## src/rtl/upc_pkg.sv

```systemverilog
// Shared definitions for the microprogram sequencer: op encodings and default address width.
package upc_pkg;

  localparam int UPC_ADDR_W = 11;

  typedef enum logic [1:0] {
    UPC_NEXT = 2'b00,
    UPC_JUMP = 2'b01,
    UPC_CALL = 2'b10,
    UPC_RET  = 2'b11
  } upc_op_e;

endpackage

```

## src/rtl/upc_stack.sv

```systemverilog
// LIFO return-address stack. A push when full and a pop when empty are both ignored.
module upc_stack #(
  parameter int DEPTH = 4,
  parameter int WIDTH = 11
) (
  input  logic                         clk,
  input  logic                         rst,
  input  logic                         push,
  input  logic                         pop,
  input  logic [WIDTH-1:0]             din,
  output logic [WIDTH-1:0]             dout,
  output logic [$clog2(DEPTH+1)-1:0]   sp,
  output logic                         full,
  output logic                         empty
);

  localparam int SP_W  = $clog2(DEPTH + 1);
  localparam int IDX_W = (DEPTH > 1) ? $clog2(DEPTH) : 1;

  logic [WIDTH-1:0] mem [2**IDX_W];
  logic [SP_W-1:0]  top_idx;

  assign full    = (sp == SP_W'(DEPTH));
  assign empty   = (sp == '0);
  assign top_idx = sp - 1'b1;
  assign dout    = mem[top_idx[IDX_W-1:0]];

  // NOTE: sequential state is written with non-blocking assignments so every
  // register samples the pre-edge values, independent of block ordering.
  always_ff @(posedge clk) begin
    if (rst) begin
      sp <= '0;
    end else if (push && !full) begin
      sp <= sp + 1'b1;
    end else if (pop && !empty) begin
      sp <= sp - 1'b1;
    end
  end

  // NOTE: the storage array has no reset; entries are only read below sp,
  // so stale contents are unobservable and the array maps to plain RAM/flops.
  always_ff @(posedge clk) begin
    if (push && !full) begin
      mem[sp[IDX_W-1:0]] <= din;
    end
  end

endmodule

```

## src/rtl/upc_sequencer.sv

```systemverilog
// Microprogram counter: sequential step, conditional jump, call/return via a
// small return-address stack, and a sticky overflow/underflow error flag.
module upc_sequencer
  import upc_pkg::*;
#(
  parameter int ADDR_W      = UPC_ADDR_W,
  parameter int STEP        = 2,
  parameter int STACK_DEPTH = 4,
  parameter int RESET_ADDR  = 0
) (
  input  logic              clk,
  input  logic              rst,
  input  logic              en,
  input  logic [1:0]        op,
  input  logic              cond,
  input  logic [ADDR_W-1:0] target,
  output logic [ADDR_W-1:0] upc,
  output logic              stack_empty,
  output logic              stack_full,
  output logic              err
);

  localparam int SP_W = $clog2(STACK_DEPTH + 1);
  localparam logic [ADDR_W-1:0] STEP_V  = ADDR_W'(STEP);
  localparam logic [ADDR_W-1:0] RESET_V = ADDR_W'(RESET_ADDR);

  upc_op_e          op_e;
  logic [ADDR_W-1:0] seq;
  logic [ADDR_W-1:0] upc_nxt;
  logic [ADDR_W-1:0] ret_addr;
  logic [SP_W-1:0]   sp;
  logic              st_full;
  logic              st_empty;
  logic              do_push;
  logic              do_pop;
  logic              err_set;

  assign op_e = upc_op_e'(op);

  // Carry out of the adder is dropped so the address wraps modulo 2^ADDR_W.
  assign seq = upc + STEP_V;

  // NOTE: every signal written here gets a default first, so no path can
  // leave one unassigned and infer a latch.
  always_comb begin
    upc_nxt = seq;
    do_push = 1'b0;
    do_pop  = 1'b0;
    err_set = 1'b0;
    unique case (op_e)
      UPC_NEXT: ;
      UPC_JUMP: if (cond) upc_nxt = target;
      UPC_CALL: begin
        if (cond) begin
          if (st_full) begin
            err_set = 1'b1;
          end else begin
            do_push = 1'b1;
            upc_nxt = target;
          end
        end
      end
      UPC_RET: begin
        if (st_empty) begin
          err_set = 1'b1;
        end else begin
          do_pop  = 1'b1;
          upc_nxt = ret_addr;
        end
      end
      default: ;
    endcase
  end

  upc_stack #(
    .DEPTH (STACK_DEPTH),
    .WIDTH (ADDR_W)
  ) u_stack (
    .clk   (clk),
    .rst   (rst),
    .push  (en && do_push),
    .pop   (en && do_pop),
    .din   (seq),
    .dout  (ret_addr),
    .sp    (sp),
    .full  (st_full),
    .empty (st_empty)
  );

  assign stack_empty = (sp == '0);
  assign stack_full  = (sp == SP_W'(STACK_DEPTH));

  always_ff @(posedge clk) begin
    if (rst) begin
      upc <= RESET_V;
      err <= 1'b0;
    end else if (en) begin
      upc <= upc_nxt;
      if (err_set) err <= 1'b1;
    end
  end

endmodule

```

## config.mk

```make
export PLATFORM = asap7
export DESIGN_NAME = upc_sequencer
export DESIGN_NICKNAME = d
export VERILOG_FILES = /design/src/rtl/upc_pkg.sv /design/src/rtl/upc_stack.sv /design/src/rtl/upc_sequencer.sv
export SDC_FILE = /design/constraint.sdc
export NUM_CORES = 1
export LEC_CHECK = 0
export ABC_AREA = 1
export BUFFER_PORTS_ARGS = -buffer_cell BUFx2_ASAP7_75t_R
export CAP_MARGIN = 20
export CORE_MARGIN = 1.5
export CORE_UTILIZATION = 46
export CORNER = BC
export DETAILED_ROUTE_END_ITERATION = 12
export PLACE_DENSITY_LB_ADDON = 0.08
export SLEW_MARGIN = 20
export SYNTH_ARGS = -nofsm -noshare
export SYNTH_HDL_FRONTEND = slang
export SYNTH_HIERARCHICAL = 1
export SYNTH_MINIMUM_KEEP_SIZE = 0
export SYNTH_SLANG_ARGS = --single-unit
```

## constraint.sdc

```tcl
# times in ps, capacitances in fF
create_clock -name clk -period 500 [get_ports clk]
set_clock_uncertainty 20 [all_clocks]
set_input_delay 25 -clock clk [delete_from_list [all_inputs] [get_ports clk]]
set_output_delay 25 -clock clk [all_outputs]
set_load 5 [all_outputs]
```

==> metrics.txt, run 1 <==
# hold bufs at CTS between 40 and 50; Initial Util a little under half; Max Freq 3268 MHz; final count of pins violating max slew 0; Slew @ Worst Pin around 130 ps; Synthesized Nets approximately 420; Worst setup SP type register; Final setup viols 0; WS Path Type register to register; initial DRC count 27; min cycle time layout a little over 300 ps; Async SR Flop Fraction 0%; Antenna Diode Count 0; Synth area leaders DFFHQNx1 35%, AO21x1 8.1%, NOR2x1 8.1%; GRT Total Usage a little under 7%; maximum number of pins on one net before global-route repair 24; slowest CP cell DFFHQNx1; crit-path max cell delay ~70 ps; crit-path max FO 20; Via Count between 3,000 and 4,000; share of the synthesized area in the top cell type around a third; WHS between 1.5 and 2 ps; # rows 37; number of nets in the layout just under 500; mapped cell area ~49 um2; CTS tree built; Post-route DRC 0; slew margin rel. 59.89%; Setup Fix Bufs, Post-CTS 0; Synth Register Bits between 50 and 60; CORE AREA between 100 and 150 um2; RSZ-0062 raised after global routing false; Die Y between 10 and 15 um; Main synth FF type DFFHQNx1; gr ovfl total 0; most frequent cell after synthesis DFFHQNx1; CTS clock-pin slew for the worst setup and hold paths 22 ps; TritonRoute pass-1 iters 2; H-Tree Depth 3; M4 WL 47 um; setup TNS 0 ps; run status finished clean; synthesis-to-finish area growth 14.14%; Max Buffers Root-to-Sink 2; drt wl/cell around 1.8 um; sequential cell area fraction in the yosys report between 30% and 40%; pwr dens 7804 nW/um2; quantity of gates resized following cts 0; total detailed-routing wirelength 953 um; worst hold path type input port to register; routed length on M3 494 um; wl on M2 380 um; Hold Vio Cnt, Final 0; first-pass GRT wire length around 1500 um; Final Wtd Congestion approximately 0.54; CP required 525 ps; fin crit share approximately three fifths; ANT nets after route 0; CTS Buf Count 9; post-DP HPWL 681.3 um; Synth Instances 400; Worst setup EP type register; critical path, cell by cell NAND3x1 -> INVx1 -> INVx1 -> NAND2x1 -> NOR2x2 -> AND2x2 -> NAND2x1 -> NOR2x1 -> AO21x1; number of global-route vias before repair around 3,300; WP data arrival around 330 ps; Multi-input gate area roughly 27 um2; maximum VDD drop 3.079 mV; I/O Pins 31; Die Footprint roughly 180 um2; Synth top cells by count 59 x DFFHQNx1, 55 x INVx1, 46 x AO21x1, 46 x NOR2x1, 42 x NAND2x1; # Max-Cap Violations 0; Cell variety after synth 31; share of cells above drive strength 1 a little over a third; Leakage between 30 and 40 nW; register area between 15 and 20 um2; clk root buf BUFx2; area leader, netlist DFFHQNx1; PortBufs 30; synth warn 33; Clk Latency, worst-skew pair ~46 ps; fill count about 600; DR vias/cell just over 6; Mapped Avg Cell Area 0.1235 um2; chip width ~13 um; clock sinks between 50 and 60
-- worst max-delay path, delay by kind of cell, from the launching register on --
kind	cells	cell delay, ps
AND/OR/NAND/NOR	6	169
flip-flops	1	70
buffers and inverters	2	20
AO/OA/AOI/OAI	1	19
-- placed cells by master (no fill, tap or decap) --
cell type / instances
AO21x1: 46
AO21x2: 6
OA22x2: 9
AOI22x1: 9
NAND2x2: 7
AND2x2: 7
OR4x1: 2
NOR2x1: 46
NAND3x1: 6
DFFHQNx1: 59
OA21x2: 19
BUFx12: 2
XOR2x2: 5
AO31x2: 1
NAND3x2: 1
AND3x2: 1
AND3x4: 2
INVx5: 1
OAI21x1: 9
NOR2x2: 6
BUFx4f: 1
INVx3: 3
INVx1: 55
BUFx2: 84
NAND2x1: 42
XOR2x1: 1
INVx2: 6
AND3x1: 8
OR2x2: 2
NOR3x1: 1
AOI21x1: 22
-- final timing paths --
path	from	slack, ps	to	depth (start not counted)
min reg2reg	u_stack/mem[2][10]	26	u_stack/mem[2][10]	2
max	u_stack/sp[0]	194	u_stack/mem[1][9]	9
max reg2reg	u_stack/sp[0]	194	u_stack/mem[1][9]	9
min	rst	2	u_stack/sp[0]	3
-- routing by layer --
metal / track usage [%] / share of wire (%) / vias to the layer above
M4: 2.329 / 4.9 / 31
M3: 14.42 / 52 / 97
M7: 0 / 0 / -
M6: 0 / 0 / 0
M2: 14.16 / 40 / 1768
M1: - / - / 1409
M5: 2.325 / 3.1 / 0
-- power breakdown --
part           leakage [nW]  internal, mW  switching, mW
logic                  24.9        0.0444         0.0502
registers              8.79         0.203         0.0122
clock network          1.13        0.0611         0.0690
total                  34.9         0.309          0.131
-- logic make-up (layout without fill, tap and decap cells) --
logic type                after synthesis  count (layout)  synth area share (%)
AOI/OAI and AO/OA                     121             121                 26.42
xor gates and xnor gates                6               6                 1.978
buffers and inverters                  83             152                 10.04
DFF                                    59              59                 34.83
and+or+nand+nor                       131             131                 26.74
-- flip-flops by register name (all words and copies together) (netlist names) --
register and cells:
u_stack/mem 44, err 1, u_stack/sp 3, upc 11
-- cell type report --
cell class | instances | share of cell area [%]
Clock buffer | 13 | 2.327
Clock inverter | 3 | 0.3879
Inverter | 62 | 5.069
Multi-Input combinational cell | 258 | 48.31
Sequential cell | 59 | 30.51
Tap cell | 74 | 3.827
Timing Repair Buffer | 74 | 9.568
-- per-stage QoR --
| stage | util [%] | power, mW | worst slack (ps) | cell area (um2) | instances |
|---|---|---|---|---|---|
| 2_1_floorplan | - | 0.2977 | 225.4 | 49.40 | 400 |
| 6_report | 54.72 | 0.4400 | 194.0 | 56.38 | 543 |
| 4_1_cts | 54.72 | 0.4428 | 194.1 | 56.38 | 543 |
| 3_3_place_gp | 50.12 | 0.3090 | 196.2 | 51.64 | 483 |
| 5_1_grt | 54.72 | 0.4541 | 179.5 | 56.38 | 543 |
| 3_5_place_dp | 50.12 | 0.3093 | 190.3 | 51.64 | 483 |
Power figures use the tool's default switching activity.
==> run 2, diff against run 1 <==
==> constraint.sdc (replaced) <==
# times in ps, capacitances in fF
create_clock -name clk -period 319 [get_ports clk]
set_clock_uncertainty 20 [all_clocks]
set_input_delay 15.95 -clock clk [delete_from_list [all_inputs] [get_ports clk]]
set_output_delay 15.95 -clock clk [all_outputs]
set_load 5 [all_outputs]
==> metrics.txt, run 2 (synthesis gave the netlist of run 1 again) <==
run status finished clean; # hold bufs at CTS 50 (+14%); Final Wtd Congestion 0.5363 (-0.11%); maximum VDD drop 4.733 mV (+54%); Max Buffers Root-to-Sink 2 (unchanged); Multi-input gate area 27.24 um2 (unchanged); critical path, cell by cell INVx2 -> NAND3x1 -> INVx1 -> INVx1 -> NAND2x1 -> NOR2x2 -> AND2x2 -> NAND2x1 -> BUFx6f -> NOR2x1 -> AO21x1; Switching Fraction 26.42% (-3.4 points); Worst setup SP type register; CTS clock-pin slew for the worst setup and hold paths 27 ps (+5 ps); commonest non-fill, non-tap cells in the layout 89 x BUFx2, 59 x DFFHQNx1, 55 x INVx1; I/O Pins 31 (unchanged); crit-path max cell delay 46 ps (-24 ps); Post-route DRC 0 (unchanged); synthesis-to-finish area growth 18.12%; WS Path Type register to register; CORE AREA 103.0 um2 (unchanged); Via Count 3,413 (+3.3%); CP delay by family, top simple AND/OR/NAND/NOR gates; slowest CP cell DFFHQNx1; # Max-Cap Violations 0 (unchanged); Die Footprint 178.5 um2 (unchanged); chip width 13.36 um (unchanged); TritonRoute pass-1 iters 2 (unchanged); Placed Instances 487 (+0.83%); CP required 345 ps (-180 ps); Final setup viols 0 (unchanged); quantity of gates resized following cts 0 (unchanged); share of cells above drive strength 1 36.12% (+1.4 points); WP data arrival 309 ps (-22 ps); internal power 603.7 uW (+96%); H-Tree Depth 3 (unchanged); number of global-route vias before repair 3,391 (+3.5%); register area 17.20 um2 (unchanged); pwr dens 14,060 nW/um2 (+80%); Hold Vio Cnt, Final 0 (unchanged); Logic pwr share 18.5% (-3.0 points); Final Non-Filler Cells 553 (+1.8%); final count of pins violating max slew 0 (unchanged); fill count 574 (-2.4%); initial DRC count 70 (+160%); gr ovfl total 0 (unchanged); drt wl/cell 1.725 um (-1.7%); Clk pwr share 40.6% (+11 points); CTS Buf Count 9 (unchanged); # rows 37 (unchanged); max reg flops 44 (unchanged); Initial Util 47.94% (unchanged); fin crit share 88.79% (+28 points); ANT nets after route 0 (unchanged); first-pass GRT wire length 1593 um (+3.0%); post-DP HPWL 685.2 um (+0.57%); Max Freq 3531 MHz (+8.0%); switching pwr 216.7 uW (+65%); total detailed-routing wirelength 954 um (+0.10%); Setup Fix Bufs, Post-CTS 0 (unchanged); setup TNS 0 ps (unchanged); GRT Total Usage 6.925% (+0.070 points); Clk Latency, worst-skew pair 46 ps (about the same); min cycle time layout 283.2 ps (-22.77 ps); RSZ-0062 raised after global routing false; CTS tree built; Worst setup EP type register; clk root buf BUFx2; worst hold path type input port to register; Antenna Diode Count 0 (unchanged); number of nets in the layout 491 (+2.1%); clock sinks 59 (unchanged); crit-path max FO 14 (-30%); DR vias/cell 6.172 (+1.4%); maximum number of pins on one net before global-route repair 24 (unchanged); Die Y 13.36 um (unchanged); critical path buffer and inverter count 4 (+2); R2R setup slack 36 ps (-158 ps); slew margin rel. 65.01% (+5.1 points); Leakage 37.17 nW (+6.6%); Slew @ Worst Pin 112.0 ps (-16.39 ps); leading cell type in the layout, fill and taps excluded BUFx2; Seq pwr share 41.0% (-7.9 points); PortBufs 30 (unchanged)
[run 2: final timing paths]
path / start / endpoint / depth (start not counted)
worst min register to register: u_stack/mem[1][6] / u_stack/mem[1][6] / 2
worst max register to register: u_stack/sp[2] / u_stack/mem[1][2] / 11
worst min-delay path: en / u_stack/sp[1] / 6
worst max-delay path: u_stack/sp[2] / u_stack/mem[1][2] / 11
[run 2: per-layer routing]
metal	track usage [%]	up-vias	routed length [um]
M1	-	1429	-
M2	15.14	1861	391
M3	14.64	94	498
M4	1.486	29	37
M5	2.188	0	25
M6	0	0	0
M7	0	-	0
[run 2: tightest hold or removal path, cell delays in order]
cell and delay [ps]:
BUFx2 10, BUFx2 15, AND2x2 16, OAI21x1 8, NAND3x1 11, AOI21x1 8
[run 2: metrics by stage]
stage                     setup slack (ps)  power [mW]  util [%]  cell area [um2]  hold WS, ps
after CTS                            37.69      0.8219     56.63            58.35        2.855
after global placement               41.96      0.4848     50.52            52.05        13.04
after global routing                 24.49      0.8404     56.63            58.35        2.397
final                                35.76      0.8204     56.63            58.35        4.234
after floorplan                      44.43      0.4666         -            49.40       -9.316
after detailed placement             37.10      0.4853     50.52            52.05        13.17
[run 2: area by class of cell]
type / count / share of cell area, %
clock buffer: 15 / 4.373
clock inverter: 1 / 0.1749
inverter: 62 / 4.898
multi-input combinational: 258 / 46.68
sequential: 59 / 29.49
tap: 74 / 3.698
timing repair buffer: 84 / 10.69
[run 2: power by group through the flow]
stage | registers (mW) | logic, mW | clock network [mW]
floorplan | 0.346 | 0.121 | 0
global placement | 0.348 | 0.137 | 0
detailed placement | 0.348 | 0.138 | 0
CTS | 0.336 | 0.152 | 0.334
global route | 0.338 | 0.160 | 0.343
finish | 0.336 | 0.152 | 0.333
==> run 3, diff against run 2 <==
--- a/config.mk
+++ b/config.mk
@@ -12,10 +12,9 @@
 export CORE_UTILIZATION = 46
 export CORNER = BC
 export DETAILED_ROUTE_END_ITERATION = 12
+export GPL_ROUTABILITY_DRIVEN = 0
 export PLACE_DENSITY_LB_ADDON = 0.08
 export SLEW_MARGIN = 20
 export SYNTH_ARGS = -nofsm -noshare
 export SYNTH_HDL_FRONTEND = slang
-export SYNTH_HIERARCHICAL = 1
-export SYNTH_MINIMUM_KEEP_SIZE = 0
 export SYNTH_SLANG_ARGS = --single-unit
==> metrics.txt, run 3 <==
Main synth FF type DFFHQNx1; # Max-Cap Violations 0 (unchanged); drt wl/cell 1.711 um (-0.81%); min cycle time layout 278.4 ps (-4.789 ps); GRT Total Usage 6.663% (-0.26 points); critical path buffer and inverter count 1 (-3); post-route worst setup slack 40.55 ps (+4.789 ps); hold depth 5 (-1); commonest non-fill, non-tap cells in the layout 80 x BUFx2, 65 x INVx1, 59 x DFFHQNx1; Reg2Reg Launch Point u_stack.sp[0]; sequential cell area fraction in the yosys report 34.73% (-0.10 points); Antenna Diode Count 0 (unchanged); share of the synthesized area in the top cell type 34.73% (-0.10 points); largest family of logic cells by synthesized area compound AO/OA/AOI/OAI gates; ANT nets after route 0 (unchanged); WHS 2.270 ps (-1.964 ps); clock sinks 59 (unchanged); initial DRC count 60 (-14%); post-DP HPWL 704.5 um (+2.8%); Hold Vio Cnt, Final 0 (unchanged); crit-path max cell delay 58 ps (+12 ps); Worst R2R End u_stack.mem[0][0]; Synth area leaders DFFHQNx1 35%, AO21x1 7.6%, NOR2x1 7.4%; gr ovfl total 0 (unchanged); chip width 13.38 um (+0.11%); first-pass GRT wire length 1524 um (-4.3%); XOR/XNOR Fraction of Synth Area 2.913% (+0.94 points); placed cell areas 52.50 um2 (+0.87%); Mapped Avg Cell Area 0.1226 um2 (-0.70%); maximum VDD drop 4.068 mV (-14%); crit-path max FO 19 (+5); leading cell type in the layout, fill and taps excluded BUFx2; CP delay by family, top simple AND/OR/NAND/NOR gates; total power 706.4 uW (-14%); post-synthesis adder-cell area fraction 0% (unchanged); max reg flops 44 (unchanged); Async SR Flop Fraction 0% (unchanged); Cell variety after synth 32 (+3.2%); clk root buf BUFx2; slew margin rel. 70.04% (+5.0 points); Worst setup SP type register; number of nets in the layout 485 (-1.2%); Synth Instances 404 (+1.0%); Max Freq 3591 MHz (+1.7%); R2R setup slack 41 ps (+5 ps); Via Count 3,373 (-1.2%); Die Y 13.38 um (+0.11%); TritonRoute pass-1 iters 3 (+1); H-Tree Depth 3 (unchanged); run status finished clean; Slew @ Worst Pin 95.86 ps (-16.11 ps); I/O Pins 31 (unchanged); critical path, cell by cell AND2x4 -> NAND2x2 -> NAND2x2 -> NOR2x2 -> NAND2x2 -> INVx2 -> NOR2x1 -> AO21x1; maximum number of pins on one net before global-route repair 22 (-8.3%); post-synthesis compound-gate area fraction 28.69% (+2.3 points); slowest CP cell DFFHQNx1; mapped cell area 49.54 um2 (+0.30%); design area 56.85 um2 (-2.6%); CP required 336 ps (-9 ps); CORE AREA 103.0 um2 (unchanged); Post-route DRC 0 (unchanged); register area 17.20 um2 (unchanged); Setup Fix Bufs, Post-CTS 0 (unchanged); Final Non-Filler Cells 547 (-1.1%); CTS Buf Count 9 (unchanged); Worst setup EP type register; hold endpoint upc[4]; most frequent cell after synthesis INVx1; # rows 37 (unchanged); Die Footprint 178.9 um2 (+0.22%); pwr dens 12,430 nW/um2 (-12%); simple-gate portion of the synthesized area 23.51% (-3.2 points); WP data arrival 295 ps (-14 ps); setup TNS 0 ps (unchanged); Post-Route Utilization 55.17% (-1.5 points); Leakage 34.38 nW (-7.5%); WS Path Type register to register; Multi-input gate area 27.31 um2 (+0.27%); CTS tree built; synth warn 1 (-97%); Synth top cells by count 65 x INVx1, 59 x DFFHQNx1, 43 x AO21x1, 42 x NOR2x1, 37 x NAND2x1; synthesis-to-finish area growth 14.74%; final count of pins violating max slew 0 (unchanged); Max Buffers Root-to-Sink 2 (unchanged); number of global-route vias before repair 3,140 (-7.4%); fin crit share 87.29% (-1.5 points); Synthesized Nets 421 (+0.96%); DR vias/cell 6.166 (about the same); PortBufs 30 (unchanged); FF-to-FF path depth 8 (-3); RSZ-0062 raised after global routing false; Placed Instances 493 (+1.2%); total detailed-routing wirelength 936 um (-1.9%); share of cells above drive strength 1 29.39% (-6.7 points); Initial Util 48.08% (+0.14 points); worst hold path type input port to register; most used cell, CP NAND2x2; Final setup viols 0 (unchanged); Hold Path Origin op[0]; CTS clock-pin slew for the worst setup and hold paths 22 ps (-5 ps); Synth Register Bits 59 (unchanged); fill count 586 (+2.1%); worst slack, placed 39.72 ps (+2.624 ps); area leader, netlist DFFHQNx1; Clk Latency, worst-skew pair 45 ps (about the same)
## run 3: cell count changes in the layout (fill, tap and decap cells not counted), sizes merged, moves of 5 or more
cell   change
INV       +11
AO21       -8
AND3      -10
NOR2       -5
OA21      -11
BUF       -12
OA22       -9
AOI21      +7
OAI21     +14
## run 3: how the worst max path moves through the flow
stage	from	slack, ps	depth (start not counted)	end
2_1_floorplan	u_stack.sp[1]	100	8	u_stack.sp[0]
5_1_grt	u_stack.sp[0]	31	8	u_stack.mem[0][0]
4_1_cts	u_stack.sp[0]	43	8	u_stack.mem[0][0]
6_report	u_stack.sp[0]	41	8	u_stack.mem[0][0]
3_3_place_gp	u_stack.sp[0]	44	8	u_stack.mem[0][0]
3_5_place_dp	u_stack.sp[0]	40	8	u_stack.mem[0][0]
## run 3: layout make-up
class / count / area share, %
clock buffer: 16 / 2.770
sequential: 59 / 30.26
tap: 74 / 3.796
multi-input combinational: 253 / 48.04
inverter: 74 / 5.950
timing repair buffer: 71 / 9.182
## run 3: timing repair
action,CTS,global route
endpoints found under the hold margin,15,3
resized for setup,0,0
hold buffers,35,3
endpoints found under the setup margin,0,0
## run 3: routing by layer
| metal | part of all wire [%] | vias up | global-route usage [%] | routed length (um) |
|---|---|---|---|---|
| M7 | 0 | - | 0 | 0 |
| M6 | 0 | 0 | 0 | 0 |
| M5 | 2.5 | 0 | 2.177 | 23 |
| M4 | 5.6 | 24 | 1.722 | 52 |
| M3 | 43 | 126 | 11.68 | 407 |
| M2 | 48 | 1805 | 17.12 | 452 |
| M1 | - | 1418 | - | - |
## run 3: cells by family (layout without fill, tap and decap cells)
logic type | count (synthesis) | after routing
simple gates | 116 | 116
xor+xnor | 9 | 9
buf+inv | 92 | 161
compound gates | 128 | 128
flops | 59 | 59
## run 3: power breakdown
group	internal, mW	switching (mW)	leakage (nW)
clock	0.106	0.103	1.15
sequential	0.321	0.0179	9.26
combinational	0.0670	0.0917	24.0
total	0.494	0.213	34.4
## run 3: worst register-to-register path, stage by stage (launching register included)
cell	delay [ps]
DFFHQNx1	58
AND2x4	32
NAND2x2	16
NAND2x2	30
NOR2x2	30
NAND2x2	44
INVx2	21
NOR2x1	10
AO21x1	13
